Note: the PDK is modified. The flow below ran on IHP SG13G2 with a modified .lib file, in which the cells' delays, pin capacitances and power were randomly rescaled. The results are therefore not those of the original IHP SG13G2. The other PDK files (.lef, .gds, wire RC) are unchanged.

## config.mk

```make
export PLATFORM = ihp-sg13g2
export DESIGN_NAME = fp_sub_iter
export DESIGN_NICKNAME = d
export VERILOG_FILES = /design/src/rtl/fp_sub_pkg.sv /design/src/rtl/fp_align_shift.sv /design/src/rtl/fp_sub_iter.sv
export SDC_FILE = /design/constraint.sdc
export NUM_CORES = 1
export LEC_CHECK = 0
export BUFFER_PORTS_ARGS = -buffer_cell sg13g2_buf_2
export CORE_ASPECT_RATIO = 0.6
export CORE_MARGIN = 20
export CORE_UTILIZATION = 36
export DETAILED_ROUTE_END_ITERATION = 8
export LIB_FILES = /design/modified/sg13g2_stdcell_typ_1p20V_25C.lib
export PLACE_DENSITY = 0.6
export SLEW_MARGIN = 20
export SYNTH_ARGS = -nofsm -noshare
export SYNTH_HDL_FRONTEND = slang
export SYNTH_SLANG_ARGS = --single-unit
```

## constraint.sdc

```tcl
create_clock -name clk -period 6.2 [get_ports clk]
set_input_delay 0.31 -clock clk [delete_from_list [all_inputs] [get_ports clk]]
set_output_delay 0.31 -clock clk [all_outputs]
set_load 0.01 [all_outputs]
```

## src/rtl/fp_sub_pkg.sv

```systemverilog
// fp_sub_pkg: FSM states and single-precision field widths shared by fp_sub_iter.
package fp_sub_pkg;
  localparam int EXP_W = 8;
  localparam int FRAC_W = 23;
  localparam logic [EXP_W-1:0] EXP_MAX = 8'd255;
  typedef enum logic [2:0] {IDLE, ALIGN, ADDSUB, NORM, DONE} state_t;
endpackage

```

## src/rtl/fp_align_shift.sv

```systemverilog
// fp_align_shift: one-cycle mantissa right shifter, saturating to zero at 24 or more.
module fp_align_shift
  import fp_sub_pkg::*;
(
  input  logic [FRAC_W:0]  val,
  input  logic [EXP_W-1:0] sh,
  output logic [FRAC_W:0]  res
);
  assign res = (sh >= 8'(FRAC_W + 1)) ? '0 : val >> sh;
endmodule

```

## src/rtl/fp_sub_iter.sv

```systemverilog
// fp_sub_iter: iterative IEEE-754 single subtractor (a - b), truncating, no subnormals.
module fp_sub_iter
  import fp_sub_pkg::*;
(
  input  logic        clk,
  input  logic        rst_n,
  input  logic        in_valid,
  output logic        in_ready,
  input  logic [31:0] a,
  input  logic [31:0] b,
  output logic        out_valid,
  input  logic        out_ready,
  output logic [31:0] diff
);
  state_t state, state_nx;
  logic [31:0] a_r, b_r, diff_r, zero_res;
  logic sign_r, add_r, a_big, zero_in, carry, low, ovf, unf;
  logic [EXP_W-1:0] exp_r;
  logic [FRAC_W:0] mh_r, ml_r, ml_sh;
  logic [FRAC_W+1:0] m_r, sum;
  logic [30:0] hi, lo;
  assign in_ready = state == IDLE;
  assign out_valid = state == DONE;
  assign diff = diff_r;
  assign zero_in = a[30:0] == '0 || b[30:0] == '0;
  assign zero_res = a[30:0] == '0 ? {~b[31], b[30:0]} : a;
  // b_r already carries the inverted sign, so both operands are added terms
  assign a_big = a_r[30:0] >= b_r[30:0];
  assign hi = a_big ? a_r[30:0] : b_r[30:0];
  assign lo = a_big ? b_r[30:0] : a_r[30:0];
  fp_align_shift u_shift (
    .val({1'b1, lo[FRAC_W-1:0]}),
    .sh(hi[30:FRAC_W] - lo[30:FRAC_W]),
    .res(ml_sh)
  );
  assign sum = add_r ? {1'b0, mh_r} + {1'b0, ml_r} : {1'b0, mh_r} - {1'b0, ml_r};
  assign ovf = exp_r == EXP_MAX;
  assign unf = exp_r == '0;
  assign carry = m_r[FRAC_W+1];
  assign low = !m_r[FRAC_W];
  always_ff @(posedge clk or negedge rst_n)
    if (!rst_n) state <= IDLE;
    else state <= state_nx;
  always_comb begin
    state_nx = state;
    case (state)
      IDLE:    state_nx = in_valid ? (zero_in ? DONE : ALIGN) : IDLE;
      ALIGN:   state_nx = ADDSUB;
      ADDSUB:  state_nx = sum == '0 ? DONE : NORM;
      NORM:    state_nx = (ovf || unf || !(carry || low)) ? DONE : NORM;
      DONE:    state_nx = out_ready ? IDLE : DONE;
      default: state_nx = IDLE;
    endcase
  end
  always_ff @(posedge clk or negedge rst_n) begin
    if (!rst_n) begin
      a_r <= '0;
      b_r <= '0;
      diff_r <= '0;
      sign_r <= 1'b0;
      add_r <= 1'b0;
      exp_r <= '0;
      mh_r <= '0;
      ml_r <= '0;
      m_r <= '0;
    end else begin
      case (state)
        IDLE: if (in_valid) begin
          a_r <= a;
          b_r <= {~b[31], b[30:0]};
          if (zero_in) diff_r <= zero_res;
        end
        ALIGN: begin
          sign_r <= a_big ? a_r[31] : b_r[31];
          add_r <= a_r[31] == b_r[31];
          exp_r <= hi[30:FRAC_W];
          mh_r <= {1'b1, hi[FRAC_W-1:0]};
          ml_r <= ml_sh;
        end
        ADDSUB: begin
          m_r <= sum;
          if (sum == '0) diff_r <= '0;
        end
        // exponent limits are checked one cycle after the shift that reached them
        NORM: begin
          if (ovf) diff_r <= {sign_r, EXP_MAX, {FRAC_W{1'b0}}};
          else if (unf) diff_r <= '0;
          else if (carry) begin
            m_r <= m_r >> 1;
            exp_r <= exp_r + 1'b1;
          end else if (low) begin
            m_r <= m_r << 1;
            exp_r <= exp_r - 1'b1;
          end else diff_r <= {sign_r, exp_r, m_r[FRAC_W-1:0]};
        end
        default: ;
      endcase
    end
  end
endmodule

```

## ihp-sg13g2_excerpts/config.mk

```make
# Excerpt of ihp-sg13g2/config.mk
# A value set with ?= is a default, which the design's own settings replace.
export DONT_USE_CELLS += \
sg13g2_lgcp_1 \
sg13g2_sighold \
sg13g2_slgcp_1 \
sg13g2_dfrbp_2
export IO_PLACER_V ?= Metal2
export IO_PLACER_H ?= Metal3
export MIN_ROUTING_LAYER    ?= Metal2
export MAX_ROUTING_LAYER    ?= Metal5
```

## ihp-sg13g2_excerpts/tech.lef

```lef
# Excerpt of ihp-sg13g2/lef/sg13g2_tech.lef
LAYER Metal2
  TYPE ROUTING ;
  DIRECTION VERTICAL ;
  PITCH 0.48 ;
  WIDTH 0.20 ;
END Metal2
LAYER Metal3
  TYPE ROUTING ;
  DIRECTION HORIZONTAL ;
  PITCH 0.42 ;
  WIDTH 0.20 ;
END Metal3
LAYER Metal4
  TYPE ROUTING ;
  DIRECTION VERTICAL ;
  PITCH 0.48 ;
  WIDTH 0.20 ;
END Metal4
LAYER Metal5
  TYPE ROUTING ;
  DIRECTION HORIZONTAL ;
  PITCH 0.42 ;
  WIDTH 0.20 ;
END Metal5
# Excerpt of ihp-sg13g2/lef/sg13g2_stdcell.lef
SITE CoreSite
  CLASS CORE ;
  SIZE 0.48 BY 3.78 ;
END CoreSite
```

## ihp-sg13g2_excerpts/setRC.tcl

```tcl
# Excerpt of ihp-sg13g2/setRC.tcl
# Resistance in kohm and capacitance in pF, per um of wire. Final timing uses extracted values instead.
set_layer_rc -layer Metal2 -resistance 2.53519E-03 -capacitance 1.69121E-04
set_layer_rc -layer Metal3 -resistance 1.54329E-03 -capacitance 1.82832E-04
set_layer_rc -layer Metal4 -resistance 6.31424E-04 -capacitance 1.66454E-04
set_layer_rc -layer Metal5 -resistance 6.84051E-04 -capacitance 8.57431E-05
set_wire_rc -signal -resistance 2.07259E-03 -capacitance 1.73072E-04
set_wire_rc -clock -resistance 2.48603E-03 -capacitance 1.44812E-04
```

## ihp-sg13g2_excerpts/modified/cells.lib

```liberty
/* Modified .lib (not the original IHP SG13G2 values) */
/* Excerpt of the modified library that the flow read. Cells: for some kinds of gate, the type with
   the most instances after synthesis of the first run. Some cells of the worst setup path after
   synthesis of the first run are included. Some of that path's arcs have their delay table, with
   only the index points near the path's slews and loads. Of an arc's conditions, only those that
   set its delay on the path are kept. The other tables are samples, cut to their first index
   points. Other cells, attributes and tables are omitted. */
/* /design/modified/sg13g2_stdcell_typ_1p20V_25C.lib (modified) */
library (sg13g2_stdcell_typ_1p20V_25C) {
  delay_model : table_lookup;
  capacitive_load_unit (1,pf);
  leakage_power_unit : "1pW";
  time_unit : "1ns";
  voltage_unit : "1V";
  nom_voltage : 1.2;
  power_lut_template (POWER_7x7ds1) {
    variable_1 : input_transition_time;
    variable_2 : total_output_net_capacitance;
  }
  lu_table_template (TIMING_DELAY_7x7ds1) {
    variable_1 : input_net_transition;
    variable_2 : total_output_net_capacitance;
  }
  power_lut_template (passive_POWER_7x1ds1) {
    variable_1 : input_transition_time;
  }
  cell (sg13g2_a21o_1) {
    area : 12.7008;
    pin (X) {
      direction : "output";
      function : "((A1*A2)+B1)";
      max_capacitance : 0.3;
      timing () {
        related_pin : "A1";
        timing_sense : positive_unate;
        timing_type : combinational;
        when : "!B1";
        cell_rise (TIMING_DELAY_7x7ds1) {
          index_1 ("0.0186, 0.0966, 0.174");
          index_2 ("0.001, 0.0234");
          values ( \
            "0.12923, 0.242336", \
            "0.186629, 0.299934", \
            "0.227307, 0.34241" \
          );
        }
      }
    }
    pin (A1) {
      direction : "input";
      capacitance : 0.00222842;
    }
    pin (A2) {
      direction : "input";
      capacitance : 0.00230202;
    }
    pin (B1) {
      direction : "input";
      capacitance : 0.00215794;
    }
  }
  cell (sg13g2_a21oi_1) {
    area : 9.072;
    cell_leakage_power : 89.2921;
    pin (Y) {
      direction : "output";
      function : "!((A1*A2)+B1)";
      max_capacitance : 0.3;
    }
    pin (A1) {
      direction : "input";
      capacitance : 0.00247141;
    }
    pin (A2) {
      direction : "input";
      capacitance : 0.00250058;
    }
    pin (B1) {
      direction : "input";
      capacitance : 0.0023602;
    }
  }
  cell (sg13g2_and2_1) {
    area : 9.072;
    cell_leakage_power : 79.8138;
    pin (X) {
      direction : "output";
      function : "(A*B)";
      max_capacitance : 0.3;
    }
    pin (A) {
      direction : "input";
      capacitance : 0.00246628;
    }
    pin (B) {
      direction : "input";
      capacitance : 0.00246004;
    }
  }
  cell (sg13g2_and4_1) {
    area : 14.5152;
    pin (X) {
      direction : "output";
      function : "(A*B*C*D)";
      max_capacitance : 0.3;
      timing () {
        related_pin : "B";
        timing_sense : positive_unate;
        timing_type : combinational;
        cell_rise (TIMING_DELAY_7x7ds1) {
          index_1 ("0.0186, 0.0966, 0.174");
          index_2 ("0.001, 0.0234");
          values ( \
            "0.215615, 0.356247", \
            "0.265408, 0.406521", \
            "0.305146, 0.448729" \
          );
        }
      }
    }
    pin (A) {
      direction : "input";
      capacitance : 0.00229868;
    }
    pin (B) {
      direction : "input";
      capacitance : 0.00242092;
    }
    pin (C) {
      direction : "input";
      capacitance : 0.00241645;
    }
    pin (D) {
      direction : "input";
      capacitance : 0.00242418;
    }
  }
  cell (sg13g2_buf_1) {
    area : 7.2576;
    cell_leakage_power : 90.4599;
    pin (X) {
      direction : "output";
      function : "A";
      max_capacitance : 0.3;
    }
    pin (A) {
      direction : "input";
      capacitance : 0.00226339;
    }
  }
  cell (sg13g2_buf_4) {
    area : 14.5152;
    pin (X) {
      direction : "output";
      function : "A";
      max_capacitance : 1.2;
      timing () {
        related_pin : "A";
        timing_sense : positive_unate;
        timing_type : combinational;
        cell_rise (TIMING_DELAY_7x7ds1) {
          index_1 ("0.0186, 0.0966, 0.174, 0.3294");
          index_2 ("0.001, 0.0936");
          values ( \
            "0.0984992, 0.203596", \
            "0.156461, 0.263202", \
            "0.197476, 0.307654", \
            "0.258562, 0.376199" \
          );
        }
      }
    }
    pin (A) {
      direction : "input";
      capacitance : 0.00370215;
    }
  }
  cell (sg13g2_dfrbpq_1) {
    area : 48.9888;
    cell_leakage_power : 342.046;
    pin (Q) {
      direction : "output";
      function : "IQ";
      max_capacitance : 0.3;
      timing () {
        related_pin : "CLK";
        timing_sense : non_unate;
        timing_type : rising_edge;
        cell_fall (TIMING_DELAY_7x7ds1) {
          index_1 ("0.0186, 0.0966");
          index_2 ("0.001, 0.0234");
          values ( \
            "0.199028, 0.269762", \
            "0.247543, 0.31844" \
          );
        }
      }
    }
    pin (CLK) {
      direction : "input";
      capacitance : 0.00268659;
      internal_power () {
        rise_power (passive_POWER_7x1ds1) {
          index_1 ("0.0186, 0.0966, 0.174");
          values ( \
            "0.0123724, 0.0119398, 0.0119693" \
          );
        }
      }
    }
    pin (D) {
      direction : "input";
      capacitance : 0.00137703;
    }
    pin (RESET_B) {
      direction : "input";
      capacitance : 0.00493406;
    }
    ff (IQ,IQN) {
      clear : "RESET_B'";
      clocked_on : "CLK";
      next_state : "D";
    }
  }
  cell (sg13g2_inv_1) {
    area : 5.4432;
    cell_leakage_power : 64.8933;
    pin (Y) {
      direction : "output";
      function : "!(A)";
      max_capacitance : 0.3;
      timing () {
        related_pin : "A";
        timing_sense : negative_unate;
        timing_type : combinational;
        cell_rise (TIMING_DELAY_7x7ds1) {
          index_1 ("0.0186, 0.0966, 0.174");
          index_2 ("0.001, 0.0234, 0.039");
          values ( \
            "0.0195365, 0.0806521, 0.12173", \
            "0.0378417, 0.12101, 0.163725", \
            "0.0469863, 0.152978, 0.200675" \
          );
        }
      }
    }
    pin (A) {
      direction : "input";
      capacitance : 0.00278143;
    }
  }
  cell (sg13g2_mux2_1) {
    area : 18.144;
    cell_leakage_power : 243.876;
    pin (X) {
      direction : "output";
      function : "(!S*A0)+(S*A1)";
      max_capacitance : 0.3;
      timing () {
        related_pin : "S";
        timing_sense : negative_unate;
        timing_type : combinational;
        when : "(A0 * !A1)";
        cell_fall (TIMING_DELAY_7x7ds1) {
          index_1 ("0.0186, 0.0966");
          index_2 ("0.001, 0.0234");
          values ( \
            "0.212069, 0.313167", \
            "0.263148, 0.364135" \
          );
        }
      }
      internal_power () {
        related_pin : "S";
        rise_power (POWER_7x7ds1) {
          index_1 ("0.0186, 0.0966, 0.174");
          index_2 ("0.001, 0.0234");
          values ( \
            "0.00789679, 0.00822791", \
            "0.00781732, 0.00813166", \
            "0.00779018, 0.00804292" \
          );
        }
      }
    }
    pin (A0) {
      direction : "input";
      capacitance : 0.00283616;
    }
    pin (A1) {
      direction : "input";
      capacitance : 0.0029423;
    }
    pin (S) {
      direction : "input";
      capacitance : 0.00515132;
    }
  }
  cell (sg13g2_nand2_1) {
    area : 7.2576;
    cell_leakage_power : 90.1826;
    pin (Y) {
      direction : "output";
      function : "!(A*B)";
      max_capacitance : 0.3;
    }
    pin (A) {
      direction : "input";
      capacitance : 0.00256848;
    }
    pin (B) {
      direction : "input";
      capacitance : 0.00265053;
    }
  }
  cell (sg13g2_nand4_1) {
    area : 10.8864;
    pin (Y) {
      direction : "output";
      function : "!(A*B*C*D)";
      max_capacitance : 0.3;
      timing () {
        related_pin : "D";
        timing_sense : negative_unate;
        timing_type : combinational;
        cell_fall (TIMING_DELAY_7x7ds1) {
          index_1 ("0.174, 0.3294");
          index_2 ("0.001, 0.0234");
          values ( \
            "0.132825, 0.329108", \
            "0.160114, 0.371716" \
          );
        }
      }
    }
    pin (A) {
      direction : "input";
      capacitance : 0.00255522;
    }
    pin (B) {
      direction : "input";
      capacitance : 0.0026792;
    }
    pin (C) {
      direction : "input";
      capacitance : 0.00269587;
    }
    pin (D) {
      direction : "input";
      capacitance : 0.00266941;
    }
  }
  cell (sg13g2_nor2_1) {
    area : 7.2576;
    cell_leakage_power : 87.0697;
    pin (Y) {
      direction : "output";
      function : "!(A+B)";
      max_capacitance : 0.3;
    }
    pin (A) {
      direction : "input";
      capacitance : 0.00228051;
    }
    pin (B) {
      direction : "input";
      capacitance : 0.00218929;
    }
  }
  cell (sg13g2_nor4_2) {
    area : 21.7728;
    pin (Y) {
      direction : "output";
      function : "!(A+B+C+D)";
      max_capacitance : 0.6;
      timing () {
        related_pin : "B";
        timing_sense : negative_unate;
        timing_type : combinational;
        cell_rise (TIMING_DELAY_7x7ds1) {
          index_1 ("0.0186, 0.0966");
          index_2 ("0.001, 0.0468");
          values ( \
            "0.136195, 0.487948", \
            "0.168668, 0.522122" \
          );
        }
      }
    }
    pin (A) {
      direction : "input";
      capacitance : 0.00431916;
    }
    pin (B) {
      direction : "input";
      capacitance : 0.00428787;
    }
    pin (C) {
      direction : "input";
      capacitance : 0.00425404;
    }
    pin (D) {
      direction : "input";
      capacitance : 0.00415048;
    }
  }
  cell (sg13g2_o21ai_1) {
    area : 9.072;
    cell_leakage_power : 125.374;
    pin (Y) {
      direction : "output";
      function : "!((A1+A2)*B1)";
      max_capacitance : 0.3;
      timing () {
        related_pin : "A2";
        timing_sense : negative_unate;
        timing_type : combinational;
        cell_fall (TIMING_DELAY_7x7ds1) {
          index_1 ("0.174, 0.3294");
          index_2 ("0.001, 0.0234");
          values ( \
            "0.108391, 0.284619", \
            "0.130035, 0.351661" \
          );
        }
      }
      internal_power () {
        related_pin : "B1";
        rise_power (POWER_7x7ds1) {
          index_1 ("0.0186, 0.0966, 0.174");
          index_2 ("0.001, 0.0234");
          values ( \
            "0.00119104, 0.00155222", \
            "0.00108318, 0.00138622", \
            "0.00118746, 0.00128449" \
          );
        }
      }
    }
    pin (A1) {
      direction : "input";
      capacitance : 0.00316926;
    }
    pin (A2) {
      direction : "input";
      capacitance : 0.00314016;
    }
    pin (B1) {
      direction : "input";
      capacitance : 0.00301705;
    }
  }
  cell (sg13g2_or2_1) {
    area : 9.072;
    cell_leakage_power : 89.6181;
    pin (X) {
      direction : "output";
      function : "(A+B)";
      max_capacitance : 0.3;
      timing () {
        related_pin : "A";
        timing_sense : positive_unate;
        timing_type : combinational;
        cell_rise (TIMING_DELAY_7x7ds1) {
          index_1 ("0.0186, 0.0966");
          index_2 ("0.001, 0.0234");
          values ( \
            "0.052421, 0.113777", \
            "0.0869833, 0.148826" \
          );
        }
      }
    }
    pin (A) {
      direction : "input";
      capacitance : 0.00227125;
    }
    pin (B) {
      direction : "input";
      capacitance : 0.00211335;
    }
  }
  cell (sg13g2_xnor2_1) {
    area : 14.5152;
    cell_leakage_power : 112.965;
    pin (Y) {
      direction : "output";
      function : "!(A^B)";
      max_capacitance : 0.3;
      timing () {
        related_pin : "B";
        timing_sense : non_unate;
        timing_type : combinational;
        cell_rise (TIMING_DELAY_7x7ds1) {
          index_1 ("0.0966, 0.174");
          index_2 ("0.001, 0.0234, 0.039");
          values ( \
            "0.116931, 0.335146, 0.475131", \
            "0.14444, 0.38827, 0.529757" \
          );
        }
      }
    }
    pin (A) {
      direction : "input";
      capacitance : 0.00539692;
    }
    pin (B) {
      direction : "input";
      capacitance : 0.00488478;
    }
  }
}
```

# results with the modified .lib
Word-level counts from Yosys, hierarchy flattened
Index checks and enable logic that the tools add are counted.
{"block": "word_totals", "reg_bits": 182, "inputBits": 68, "output_inout_bits": 34, "elab_cells": 83}
{"block": "classes", "addsub": 5, "order_cmp": 2, "n_eq_ne": 14, "shift": 1, "mux": 30, "n_bitwise": 1, "n_reduce_logical": 19}
{"cell": "$mux 32", "n": 8}
{"cell": "$pmux 32 s3", "n": 1}
{"cell": "$mux 25", "n": 3}
{"cell": "$mux 24", "n": 3}
{"cell": "$logic_not 31->1", "n": 2}
{"cell": "$mux 31", "n": 2}
{"cell": "$pmux 25 s2", "n": 1}
{"cell": "$mux 8", "n": 4}
{"cell": "$ge 31x31->1", "n": 1}
{"cell": "$add 24x24->25", "n": 1}
{"cell": "$logic_not 25->1", "n": 1}
{"cell": "$sub 24x24->25", "n": 1}
{"cell": "$shr 24x8->24", "n": 1}
{"cell": "$pmux 8 s2", "n": 1}
{"cell": "$mux 3", "n": 5}
{"cell": "$pmux 3 s5", "n": 1}
{"cell": "$add 8x1->8 const B", "n": 1}
{"cell": "$eq 8x8->1 const B", "n": 1}
{"cell": "$ge 8x5->1 const B", "n": 1}
{"cell": "$logic_not 8->1", "n": 1}
{"cell": "$ne 2x2->1 const B", "n": 4}
{"cell": "$ne 4x4->1 const B", "n": 2}
{"cell": "$reduce_and 4->1", "n": 2}
{"cell": "$sub 8x1->8 const B", "n": 1}
{"cell": "17 further kinds", "n": 23}

Longest topological paths before layout
Gate-level depths: netlist of the first run.
{"block": "depth", "word_depth": 6, "depth_mapped": 24, "depth_no_buf": 16}

Hierarchy
A second synthesis of the first run with hierarchy kept.
{"block": "hier_totals", "cells_unflattened": 1831, "area_unflattened_um2": 26870.1}
{"mod": "fp_sub_iter", "n_inst": 1, "cells_each": 1673, "area_each_um2": 24595.5, "seq_area_each_um2": 8916.0}
{"mod": "fp_align_shift", "n_inst": 1, "cells_each": 158, "area_each_um2": 2274.6, "seq_area_each_um2": 0.0}

Worst setup path before layout of the first run
Ideal clock, no wire load.
{"block": "synth_path", "path_type": "flip-flop to flip-flop", "from": "reg ml_r[1]", "to": "reg diff_r[10], in the netlist diff[10]", "setup_time_ns": 0.165, "t_arrival_ns": 4.146, "required_time_ns": 6.035, "setup_slack_ns": 1.888, "stages_incl_launch_ff": 24, "n_path_buf": 7, "synth_period_minus_slack_ns": 4.312, "path_cell_list": "dfrbpq_1 buf_8 nor4_2 buf_4 and4_1 buf_4 a21oi_1 xnor2_1 o21ai_1 a21o_1 a221oi_1 o21ai_1 a22oi_1 buf_4 a21o_1 buf_2 and4_1 o21ai_1 a221oi_1 nand4_1 nand2_2 buf_8 buf_16 mux2_1"}
{"block": "synth_via", "elab_chain_len": 5, "word_cells_on_any_way": 6, "cone_classes": "add/sub (2); eq/ne (1); mux (1); reduce/logical (2)"}
{"item": "start, declared", "line_no": "fp_sub_iter.sv:19", "source": "logic [FRAC_W:0] mh_r, ml_r, ml_sh;"}
{"item": "start signal, assigned", "line_no": "fp_sub_iter.sv:78", "source": "ml_r <= ml_sh;"}
{"item": "$sub 24x24->25 or $add 24x24->25 (tied branches)", "line_no": "fp_sub_iter.sv:36", "source": "assign sum = add_r ? {1'b0, mh_r} + {1'b0, ml_r} : {1'b0, mh_r} - {1'b0, ml_r};"}
{"item": "$mux 25 *", "line_no": "fp_sub_iter.sv:36"}
{"item": "$logic_not 25->1 *", "line_no": "fp_sub_iter.sv:82", "source": "if (sum == '0) diff_r <= '0;"}
{"item": "$ne 2x2->1 (no source line) *"}
{"item": "$reduce_and 6->1 (no source line) *"}
{"item": "end signal, assigned", "line_no": "fp_sub_iter.sv:71", "source": "if (zero_in) diff_r <= zero_res;"}
{"item": "end signal, assigned", "line_no": "fp_sub_iter.sv:86", "source": "if (ovf) diff_r <= {sign_r, EXP_MAX, {FRAC_W{1'b0}}};"}
{"item": "end signal, assigned", "line_no": "fp_sub_iter.sv:94", "source": "end else diff_r <= {sign_r, exp_r, m_r[FRAC_W-1:0]};"}
{"item": "end, declared", "line_no": "fp_sub_iter.sv:16", "source": "logic [31:0] a_r, b_r, diff_r, zero_res;"}
Mark *: on every way between the ends. The rest lies on a longest branch, timed or not.
A chain may end at the register's enable or synchronous reset.

Final worst setup path of the first run
{"block": "layout_path", "from": "reg ml_r[0]", "to": "reg diff_r[6], in the netlist diff[6]"}
The elaborated chain is that of the path after synthesis.

Cells and area after synthesis of the first run, for the excerpt's cell types
{"lib_cell": "mux2_1", "n": 221, "total_area_um2": 4009.8}
{"lib_cell": "dfrbpq_1", "n": 182, "total_area_um2": 8916.0}
{"lib_cell": "buf_1", "n": 171, "total_area_um2": 1241.0}
{"lib_cell": "nand2_1", "n": 159, "total_area_um2": 1154.0}
{"lib_cell": "o21ai_1", "n": 157, "total_area_um2": 1424.3}
{"lib_cell": "a21oi_1", "n": 138, "total_area_um2": 1251.9}
{"lib_cell": "nor2_1", "n": 113, "total_area_um2": 820.1}
{"lib_cell": "inv_1", "n": 80, "total_area_um2": 435.5}
{"lib_cell": "xnor2_1", "n": 59, "total_area_um2": 856.4}
{"lib_cell": "and2_1", "n": 32, "total_area_um2": 290.3}
{"lib_cell": "a21o_1", "n": 26, "total_area_um2": 330.2}
{"lib_cell": "nand4_1", "n": 24, "total_area_um2": 261.3}
{"lib_cell": "buf_4", "n": 18, "total_area_um2": 261.3}
{"lib_cell": "or2_1", "n": 17, "total_area_um2": 154.2}
{"lib_cell": "nor4_2", "n": 4, "total_area_um2": 87.1}
{"lib_cell": "and4_1", "n": 3, "total_area_um2": 43.5}
{"lib_cell": "other types (19)", "n": 380, "total_area_um2": 4400.0}
{"lib_cell": "total", "n": 1784, "total_area_um2": 25936.9}

Cell delays on the worst setup path before layout of the first run
Ideal clock, no wire load.
{"block": "synth_path_start", "path_type": "flip-flop to flip-flop", "launch_clock_arrival_ns": 0.0000}
{"lib_cell": "dfrbpq_1", "pins": "CLK -> Q", "edge_in_out": "rise -> fall", "input_slew_ns": 0.0000, "fanout": 1, "load_cap_pF": 0.0084, "cell_delay_ns": 0.2109, "t_out_ns": 0.2109}
{"lib_cell": "buf_8", "pins": "A -> X", "edge_in_out": "fall -> fall", "input_slew_ns": 0.0462, "fanout": 10, "load_cap_pF": 0.0282, "cell_delay_ns": 0.1193, "t_out_ns": 0.3302}
{"lib_cell": "nor4_2", "pins": "B -> Y", "edge_in_out": "fall -> rise", "input_slew_ns": 0.0375, "fanout": 1, "load_cap_pF": 0.0039, "cell_delay_ns": 0.1661, "t_out_ns": 0.4962}
{"lib_cell": "buf_4", "pins": "A -> X", "edge_in_out": "rise -> rise", "input_slew_ns": 0.1232, "fanout": 10, "load_cap_pF": 0.0274, "cell_delay_ns": 0.2013, "t_out_ns": 0.6975}
{"lib_cell": "and4_1", "pins": "B -> X", "edge_in_out": "rise -> rise", "input_slew_ns": 0.0668, "fanout": 1, "load_cap_pF": 0.0039, "cell_delay_ns": 0.2644, "t_out_ns": 0.9619}
{"lib_cell": "buf_4", "pins": "A -> X", "edge_in_out": "rise -> rise", "input_slew_ns": 0.0745, "fanout": 6, "load_cap_pF": 0.0156, "cell_delay_ns": 0.1568, "t_out_ns": 1.1187}
{"lib_cell": "a21oi_1", "pins": "A2 -> Y", "edge_in_out": "rise -> fall", "input_slew_ns": 0.0489, "fanout": 1, "load_cap_pF": 0.0049, "cell_delay_ns": 0.1149, "t_out_ns": 1.2336}
{"lib_cell": "xnor2_1", "pins": "B -> Y", "edge_in_out": "fall -> rise", "input_slew_ns": 0.0968, "fanout": 3, "load_cap_pF": 0.0108, "cell_delay_ns": 0.2122, "t_out_ns": 1.4458}
{"lib_cell": "o21ai_1", "pins": "A1 -> Y", "edge_in_out": "rise -> fall", "input_slew_ns": 0.2002, "fanout": 1, "load_cap_pF": 0.0023, "cell_delay_ns": 0.1445, "t_out_ns": 1.5903}
{"lib_cell": "a21o_1", "pins": "A2 -> X", "edge_in_out": "fall -> fall", "input_slew_ns": 0.0792, "fanout": 2, "load_cap_pF": 0.0048, "cell_delay_ns": 0.2173, "t_out_ns": 1.8076}
{"lib_cell": "a221oi_1", "pins": "B1 -> Y", "edge_in_out": "fall -> rise", "input_slew_ns": 0.0530, "fanout": 1, "load_cap_pF": 0.0033, "cell_delay_ns": 0.2050, "t_out_ns": 2.0126}
{"lib_cell": "o21ai_1", "pins": "A2 -> Y", "edge_in_out": "rise -> fall", "input_slew_ns": 0.1806, "fanout": 2, "load_cap_pF": 0.0079, "cell_delay_ns": 0.1644, "t_out_ns": 2.1770}
{"lib_cell": "a22oi_1", "pins": "A1 -> Y", "edge_in_out": "fall -> rise", "input_slew_ns": 0.1212, "fanout": 1, "load_cap_pF": 0.0039, "cell_delay_ns": 0.1684, "t_out_ns": 2.3454}
{"lib_cell": "buf_4", "pins": "A -> X", "edge_in_out": "rise -> rise", "input_slew_ns": 0.1235, "fanout": 5, "load_cap_pF": 0.0158, "cell_delay_ns": 0.1879, "t_out_ns": 2.5333}
{"lib_cell": "a21o_1", "pins": "A1 -> X", "edge_in_out": "rise -> rise", "input_slew_ns": 0.0523, "fanout": 1, "load_cap_pF": 0.0027, "cell_delay_ns": 0.1624, "t_out_ns": 2.6957}
{"lib_cell": "buf_2", "pins": "A -> X", "edge_in_out": "rise -> rise", "input_slew_ns": 0.0503, "fanout": 3, "load_cap_pF": 0.0098, "cell_delay_ns": 0.1179, "t_out_ns": 2.8136}
{"lib_cell": "and4_1", "pins": "C -> X", "edge_in_out": "rise -> rise", "input_slew_ns": 0.0462, "fanout": 1, "load_cap_pF": 0.0033, "cell_delay_ns": 0.2604, "t_out_ns": 3.0741}
{"lib_cell": "o21ai_1", "pins": "A1 -> Y", "edge_in_out": "rise -> fall", "input_slew_ns": 0.0681, "fanout": 1, "load_cap_pF": 0.0024, "cell_delay_ns": 0.1003, "t_out_ns": 3.1744}
{"lib_cell": "a221oi_1", "pins": "B1 -> Y", "edge_in_out": "fall -> rise", "input_slew_ns": 0.0699, "fanout": 2, "load_cap_pF": 0.0055, "cell_delay_ns": 0.2465, "t_out_ns": 3.4209}
{"lib_cell": "nand4_1", "pins": "D -> Y", "edge_in_out": "rise -> fall", "input_slew_ns": 0.2222, "fanout": 1, "load_cap_pF": 0.0049, "cell_delay_ns": 0.1762, "t_out_ns": 3.5971}
{"lib_cell": "nand2_2", "pins": "A -> Y", "edge_in_out": "fall -> rise", "input_slew_ns": 0.1101, "fanout": 1, "load_cap_pF": 0.0087, "cell_delay_ns": 0.0593, "t_out_ns": 3.6564}
{"lib_cell": "buf_8", "pins": "A -> X", "edge_in_out": "rise -> rise", "input_slew_ns": 0.0536, "fanout": 6, "load_cap_pF": 0.0676, "cell_delay_ns": 0.1377, "t_out_ns": 3.7942}
{"lib_cell": "buf_16", "pins": "A -> X", "edge_in_out": "rise -> rise", "input_slew_ns": 0.0664, "fanout": 10, "load_cap_pF": 0.0520, "cell_delay_ns": 0.1241, "t_out_ns": 3.9182}
{"lib_cell": "mux2_1", "pins": "S -> X", "edge_in_out": "rise -> fall", "input_slew_ns": 0.0402, "fanout": 1, "load_cap_pF": 0.0014, "cell_delay_ns": 0.2280, "t_out_ns": 4.1462}
{"block": "synth_path_end", "t_arrival_ns": 4.1462, "required_time_ns": 6.0345, "setup_slack_ns": 1.8884}

# results with the modified .lib
==> qor.yml, run 1 <==
synth_seq_area_share_pct: 34.4
clkSlewWorstSetupHoldPaths_ns: 0.03
dp_hpwl_um: 55600
ant_nets: 0
path_common_cell: "a221oi_1"
ys_types: 35
grt_pass1_wl_um: 100000
cp-end-kind: "register"
holdPathStages: 2
use_metal4_pct: 0.0176
drtIter0Drc: 610
path_delay_family: "simple AND/OR/NAND/NOR gates"
cts.sinks: 182
drv_fanout: 1
ys_top_cells_by_area: "dfrbpq_1 (34%), mux2_1 (15%), o21ai_1 (5.5%)"
row_count: 54
cts_resized: 0
firstDrtPassIters: 5
finalCritPeriodShare_pct: 91.2
dieHeight_um: 248
r2r_cells: 18
worstHoldEndpoint: "b_r[31]"
route.metal3.wl_um: 37800
hold_class: "in2reg"
cp.arrival_ns: 5.93
critPathSlowestCell: "nor3_1"
regToRegStartpoint: "ml_r[0]"
crit_required_ns: 6.48
finalSetupViolCount: 0
gp_congestion: 0.527
grt_max_degree: 17
hold_path.startpoint: "b[31]"
grt_use_metal3_pct: 18.7
final_cells: 1922
start_util_pct: 36.7
port_buffers: 101
h-tree-depth: 5
fp.coreArea_sq_um: 70600
max_freq_ghz: 0.177
r2r-end: "diff[6]"
worstSetupPathType: "reg2reg"
root_buffer: "buf_16"
yosys.area.top_type: "dfrbpq_1"
design_area_sq_um: 28600
wl_per_cell_um: 35.1
crit_chain: "nor4_2 -> buf_1 -> nor2_1 -> xnor2_1 -> nor2_1 -> a221oi_1 -> a221oi_1 -> nor3_1 -> and2_1 -> a21oi_1 -> xnor2_1 -> nor4_1 -> nand4_1 -> a221oi_1 -> nand4_1 -> nand2_2 -> buf_1 -> mux2_1"
vias_per_cell: 6.85
die_w_um: 387
status: "complete, but fails checks"
areaGrowthSynthToFinish_pct: 10.3
maxSlewViolCount: 0
cpPeakStageDelay_ns: 0.52
clockBufferDepth: 3
metal2_usage_pct: 17.2
rsz0062_at_grt: "false"
cts_tree: "done"
design.die.area_sq_um: 95800
route.detailed.drc: 0
grt_usage_pct: 9.08
worstMarginPinSlew_ns: 0.699
grt_pass1_vias: 13824
cts_setup_buffers: 0
grt_remaining_overflow: 0
nNetsFinal: 1982
violations: "fanout limit"
yosysWarnings: 1
final_core_util_pct: 40.5
setup-tns-final_ns: 0
synth_area_sq_um: 25900
numCtsBuffers: 49
drive_gt1_share_pct: 8.84
synth-seq-cells: 182
num_antenna_cells: 0
synth_common_cells: "mux2_1 (221), dfrbpq_1 (182), buf_1 (171), nand2_1 (159), o21ai_1 (157)"
relSlewSlack_pct: 72.1
dpl_cell_area_sq_um: 26300
hold_viol: 0
n_tap_cell: 0
fill_cells: 4339
clock_latency_ns: 0.44
crit_fanout: 8
syn-instance-count: 1784
dr_wl_metal4_um: 1450
synth_fp_nets: 1852
gr-max-usage-layer: "Metal3"
worstSetupStartpointType: "register"
post-route-min-period_ns: 5.65
antenna_found_initial: 0
synth_top_flop_cell: "dfrbpq_1"
worst-path-buf-inv: 2
synth_area_per_cell_sq_um: 14.5
r2r_slack_ns: 0.55
io_pins: 102
synth.top_cell.area_share_pct: 34.4
max_cap_violations: 0
via_count: 13160
fin_skew_ns: 0.0110
placed_cells: 1863
drt-metal2-wl_um: 28000
ctsHoldBuffers: 0
routed_wl_um: 67500
yosysMostFrequentCell: "mux2_1"
==> worst max path at each step <==
stage | start | end | slack [ns] | depth (start not counted)
4_1_cts | ml_r[0] | diff[8] | 0.59 | 18
3_5_place_dp | ml_r[6] | diff[9] | 0.63 | 18
6_report | ml_r[0] | diff[6] | 0.55 | 18
5_1_grt | ml_r[6] | diff[8] | 0.04 | 18
2_1_floorplan | ml_r[1] | diff[10] | 1.89 | 23
3_3_place_gp | ml_r[6] | diff[7] | 0.83 | 18
==> per-stage QoR <==
stage / setup WS (ns) / hold slack, ns
floorplan: 1.89 / 0.341
global placement: 0.826 / 0.359
detailed placement: 0.632 / 0.369
CTS: 0.594 / 0.0854
global route: 0.0410 / 0.124
finish: 0.545 / 0.139
==> cell families after synthesis <==
logic type             after synthesis  share of synthesized area, %
multiplexers                       222                          15.6
XOR/XNOR                            88                          4.92
AND/OR/NAND/NOR                    575                          19.5
AO/OA/AOI/OAI                      415                          16.2
buffers and inverters              302                          9.44
flip-flops                         182                          34.4
==> per-layer routing <==
metal | up-vias | part of all wire (%)
Metal1 | 6583 | -
Metal2 | 6277 | 42
Metal3 | 289 | 56
Metal4 | 11 | 2.2
Metal5 | - | 0.37
==> worst reg2reg max path, stage delays in order, from the launching register on <==
cell	delay, ns
dfrbpq_1	0.27
nor4_2	0.27
buf_1	0.33
nor2_1	0.15
xnor2_1	0.29
nor2_1	0.16
a221oi_1	0.46
a221oi_1	0.36
nor3_1	0.52
and2_1	0.32
a21oi_1	0.09
xnor2_1	0.22
nor4_1	0.37
nand4_1	0.21
a221oi_1	0.31
nand4_1	0.25
nand2_2	0.21
buf_1	0.36
mux2_1	0.35
==> area by class of cell <==
class	instances	area, sq um	share of cell area, %
clock buffers	49	2220	7.77
clock inverters	10	54.4	0.190
inverters	80	435	1.52
multi-input cells	1300	14600	51.0
flip-flops and latches	182	8920	31.2
repair buffers	301	2400	8.38
==> cells in the final DEF, fill, tap and decap left out, types with 34 or more instances in the layout <==
cell,synthesis,routed
xnor2_1,59,59
nand2b_1,48,48
buf_16,3,49
nor2_1,113,113
nand2_1,159,159
dfrbpq_1,182,182
nand3_1,42,42
buf_1,171,192
o21ai_1,157,157
mux2_1,221,221
a21oi_1,138,138
buf_2,23,108
nor3_1,38,38
a221oi_1,43,43
nor4_1,34,34
a22oi_1,46,46
inv_1,80,90
==> state kept, by name, summed over array words and instances, names as in the netlist, 3 cells and up <==
signal,flops
a_r,32
b_r,32
diff,32
m_r,25
mh_r,24
ml_r,24
exp_r,8
state,3
Power of run 1 is left out: the tool's default activity adds up to more than one toggle a clock period on the data nets, which glitch-free logic cannot reach.
==> inputs of run 2 (changes only) <==
- CTS_BUF_LIST: default -> sg13g2_buf_8
# results with the modified .lib
==> run 2 against run 1 <==
The flow still finishes with violations (fanout limit). Hold slack worse by 0.021 ns. Die area did not move. Final area shrank 3.7%. Critical endpoint is now diff[4].
==> qor.yml, run 2 (synthesis gave the netlist of run 1 again) <==
die_w_um: 387
worstSetupStartpointType: "register"
critPathSlowestCell: "nor4_1"
route.detailed.drc: 0
h-tree-depth: 5
grt_remaining_overflow: 0
grt_pass1_wl_um: 99900
preCtsSetupSlack_ns: 0.632
io_pins: 102
relSlewSlack_pct: 73.7
cpPeakStageDelay_ns: 0.50
worstSetupPathType: "reg2reg"
maxSlewViolCount: 0
cp-end-kind: "register"
antenna_found_initial: 0
fin_skew_ns: 0.0149
ctsHoldBuffers: 0
drtIter0Drc: 627
crit_required_ns: 6.51
wl_per_cell_um: 34.9
fp.coreArea_sq_um: 70600
crit_chain: "nor4_2 -> buf_1 -> nor2_1 -> xnor2_1 -> nor2_1 -> a221oi_1 -> a221oi_1 -> nor3_2 -> and2_1 -> a21oi_1 -> xnor2_1 -> nor4_1 -> nand4_1 -> a221oi_1 -> nand4_1 -> nand2_2 -> buf_1 -> mux2_1"
max_freq_ghz: 0.178
firstDrtPassIters: 4
clockBufferDepth: 3
violations: "fanout limit"
hold_viol: 0
routed_wl_um: 67100
setup-tns-final_ns: 0
final_core_util_pct: 39.0
hold_class: "in2reg"
areaGrowthSynthToFinish_pct: 6.18
cts.sinks: 182
final_common_cell: "mux2_1"
cts_setup_buffers: 0
crit_fanout: 8
gp_congestion: 0.527
seq_area_sq_um: 8920
root_buffer: "buf_8"
setup_slack_ns: 0.588
max_cap_violations: 0
dp_hpwl_um: 55600
via_count: 13084
rsz0062_at_grt: "false"
dieHeight_um: 248
design.die.area_sq_um: 95800
num_antenna_cells: 0
hold_slack_ns: 0.119
finalCritPeriodShare_pct: 90.5
row_count: 54
nNetsFinal: 1982
n_tap_cell: 0
cp.arrival_ns: 5.93
grt_usage_pct: 9.03
drive_gt1_share_pct: 8.90
port_buffers: 101
grt_max_degree: 17
layout_common_cells: "mux2_1 (221), buf_1 (192), dfrbpq_1 (182), nand2_1 (159), o21ai_1 (157)"
status: "complete, but fails checks"
grt_pass1_vias: 13787
multi_input_area_sq_um: 14600
post-route-min-period_ns: 5.61
clkSlewWorstSetupHoldPaths_ns: 0.05
ant_nets: 0
vias_per_cell: 6.81
cts_tree: "done"
worstMarginPinSlew_ns: 0.660
cts_resized: 0
drv_fanout: 1
finalSetupViolCount: 0
numCtsBuffers: 49
path_common_cell: "a221oi_1"
start_util_pct: 36.7
fill_cells: 4438
clock_latency_ns: 0.48
[run 2: through the flow]
stage | std cells | area (sq um)
after floorplan | 1784 | 25900
after global placement | 1863 | 26300
after detailed placement | 1863 | 26300
after CTS | 1922 | 27500
after global routing | 1922 | 27500
final | 1922 | 27500
[run 2: area by class of cell]
type	instances	share of cell area [%]
multi-input combinational	1300	52.9
timing repair buffer	301	8.70
sequential	182	32.4
inverter	80	1.58
clock buffer	49	4.20
clock inverter	10	0.198
[run 2: worst paths after layout]
check | slack (ns) | from | cells after the start | endpoint
worst max-delay path | 0.59 | ml_r[0] | 18 | diff[4]
worst min-delay path | 0.12 | b[31] | 2 | b_r[31]
worst max register to register | 0.59 | ml_r[0] | 18 | diff[4]
worst min register to register | 0.38 | ml_r[10] | 2 | ml_r[10]
max in group asynchronous | 4.35 | rst_n | 6 | diff[10]
min in group asynchronous | 0.44 | rst_n | 2 | m_r[13]
[run 2: layer usage]
metal,wire length (um),part of all wire [%],track usage (%),vias up
Metal1,-,-,-,6580
Metal2,27900,42,17.1,6228
Metal3,37900,56,18.7,273
Metal4,1240,1.9,0,3
Metal5,9,0.013,0,-
[run 2: worst max-delay path, delay by kind of cell (launching register included)]
kind                      cells  cell delay (ns)
buffers and inverters         2             0.68
DFF                           1             0.28
AOI/OAI and AO/OA             4             1.26
xor gates and xnor gates      2             0.51
muxes                         1             0.35
and+or+nand+nor               9             2.38
Power of run 2 is left out for the same reason.
==> inputs of run 3 (changes only) <==
- CELL_PAD_IN_SITES_DETAIL_PLACEMENT: default -> 1
- CELL_PAD_IN_SITES_GLOBAL_PLACEMENT: default -> 1
- CTS_BUF_LIST: sg13g2_buf_8 -> sg13g2_buf_4
- PLACE_DENSITY: 0.6 -> 0.71
# results with the modified .lib
==> run 3 against run 2 <==
The run still ends with fanout limit unresolved. Flip-flop and latch count is the same. Hold slack got worse by 0.049 ns. Maximum frequency is 3.5% lower. Routed wire length grew 13%. Final cell count up 1.9%. Highest routed layer unchanged. Core utilization rose by 0.54 points.
==> qor.yml, run 3 (synthesis gave the netlist of run 1 again) <==
status: "complete, but fails checks"
violations: "fanout limit"
num_antenna_cells: 0
clkSlewWorstSetupHoldPaths_ns: 0.07
setup-tns-final_ns: 0
drv_fanout: 1
h-tree-depth: 5
start_util_pct: 36.7
finalCritPeriodShare_pct: 93.8
critPathSlowestCell: "buf_1"
crit_fanout: 8
clock_latency_ns: 0.65
grt_usage_pct: 10.1
cp-end-kind: "register"
numCtsBuffers: 49
route.metal3.wl_um: 40300
hold_viol: 0
worstSetupStartpointType: "register"
ant_nets: 0
via_count: 13610
io_pins: 102
design.die.area_sq_um: 95800
drt-metal2-wl_um: 33400
routed_wl_um: 75700
worstSetupPathType: "reg2reg"
drtIter0Drc: 872
die_w_um: 387
grt_pass1_wl_um: 110000
rsz0062_at_grt: "false"
layout_common_cells: "mux2_1 (221), dfrbpq_1 (182), buf_1 (166), nand2_1 (159), o21ai_1 (157)"
max_cap_violations: 0
wl_per_cell_um: 38.7
root_buffer: "buf_4"
cp.arrival_ns: 6.29
fp.coreArea_sq_um: 70600
grt_remaining_overflow: 0
row_count: 54
highest_layer: "Metal5"
fill_cells: 5072
finalSetupViolCount: 0
crit_required_ns: 6.67
grt_pass1_vias: 14469
n_tap_cell: 0
gp_congestion: 0.495
nNetsFinal: 2018
path_common_cell: "buf_1"
fin_skew_ns: 0.0280
final_common_cell: "mux2_1"
setup_slack_ns: 0.383
path_delay_family: "simple AND/OR/NAND/NOR gates"
port_buffers: 101
grt_max_degree: 17
design_area_sq_um: 27900
clockBufferDepth: 3
relSlewSlack_pct: 67.5
vias_per_cell: 6.95
firstDrtPassIters: 5
cts.sinks: 182
max_freq_ghz: 0.172
route.detailed.drc: 0
crit_chain: "buf_1 -> or4_1 -> nor4_2 -> buf_1 -> and2_1 -> a21oi_2 -> xor2_1 -> xnor2_1 -> nand3b_1 -> o21ai_1 -> a22oi_1 -> buf_1 -> xnor2_1 -> and2_1 -> nand4_1 -> a221oi_1 -> nand4_1 -> nand2_2 -> buf_1 -> mux2_1"
cpPeakStageDelay_ns: 0.38
dr_wl_metal4_um: 1990
antenna_found_initial: 0
dieHeight_um: 248
worstMarginPinSlew_ns: 0.815
dpl_cell_area_sq_um: 26100
dp_hpwl_um: 60700
drive_gt1_share_pct: 8.73
hold_class: "in2reg"
worst-path-buf-inv: 4
cts_tree: "done"
areaGrowthSynthToFinish_pct: 7.64
maxSlewViolCount: 0
post-route-min-period_ns: 5.82
preCtsSetupSlack_ns: 0.364
-- run 3: changes by cell type in the layout (fill, tap and decap cells not counted), sizes merged --
cell         before  now
buf             350  324
dlygate4sd3       0   62
-- run 3: per-stage QoR --
stage	hold WS (ns)	cells	utilization [%]
final	0.0694	1958	39.5
after global routing	0.0106	1958	39.5
after CTS	0.0000721	1936	39.1
after detailed placement	0.374	1830	36.9
after global placement	0.354	1830	36.9
after floorplan	0.341	1784	-
-- run 3: path summary, 6_finish.rpt --
kind | from | depth (start not counted) | to | slack (ns)
setup / recovery | ml_r[4] | 20 | diff[10] | 0.38
hold / removal | b[9] | 2 | b_r[9] | 0.07
setup reg to reg | ml_r[4] | 20 | diff[10] | 0.38
hold reg to reg | ml_r[10] | 2 | ml_r[10] | 0.40
max in group asynchronous | rst_n | 6 | b_r[20] | 3.97
min in group asynchronous | rst_n | 2 | mh_r[4] | 0.51
-- run 3: area by class of cell --
cell class | instances | area, sq um | area share [%]
multi-input cells | 1300 | 14600 | 52.2
inverters | 80 | 435 | 1.56
repair buffers | 337 | 3220 | 11.5
clock inverters | 10 | 54.4 | 0.195
clock buffers | 49 | 711 | 2.55
flip-flops and latches | 182 | 8920 | 31.9
-- run 3: layer usage --
metal / vias to the layer above / global-route usage, %
Metal5: - / 0
Metal4: 11 / 0.115
Metal3: 321 / 19.9
Metal2: 6634 / 20.1
Metal1: 6644 / -
-- run 3: what timing repair did --
action,in CTS,in global routing
setup endpoints to repair,0,29
hold buffers,47,15
endpoints found under the hold margin,49,15
gates resized for setup,0,1
setup buffers,0,7
Power of run 3 is left out for the same reason.
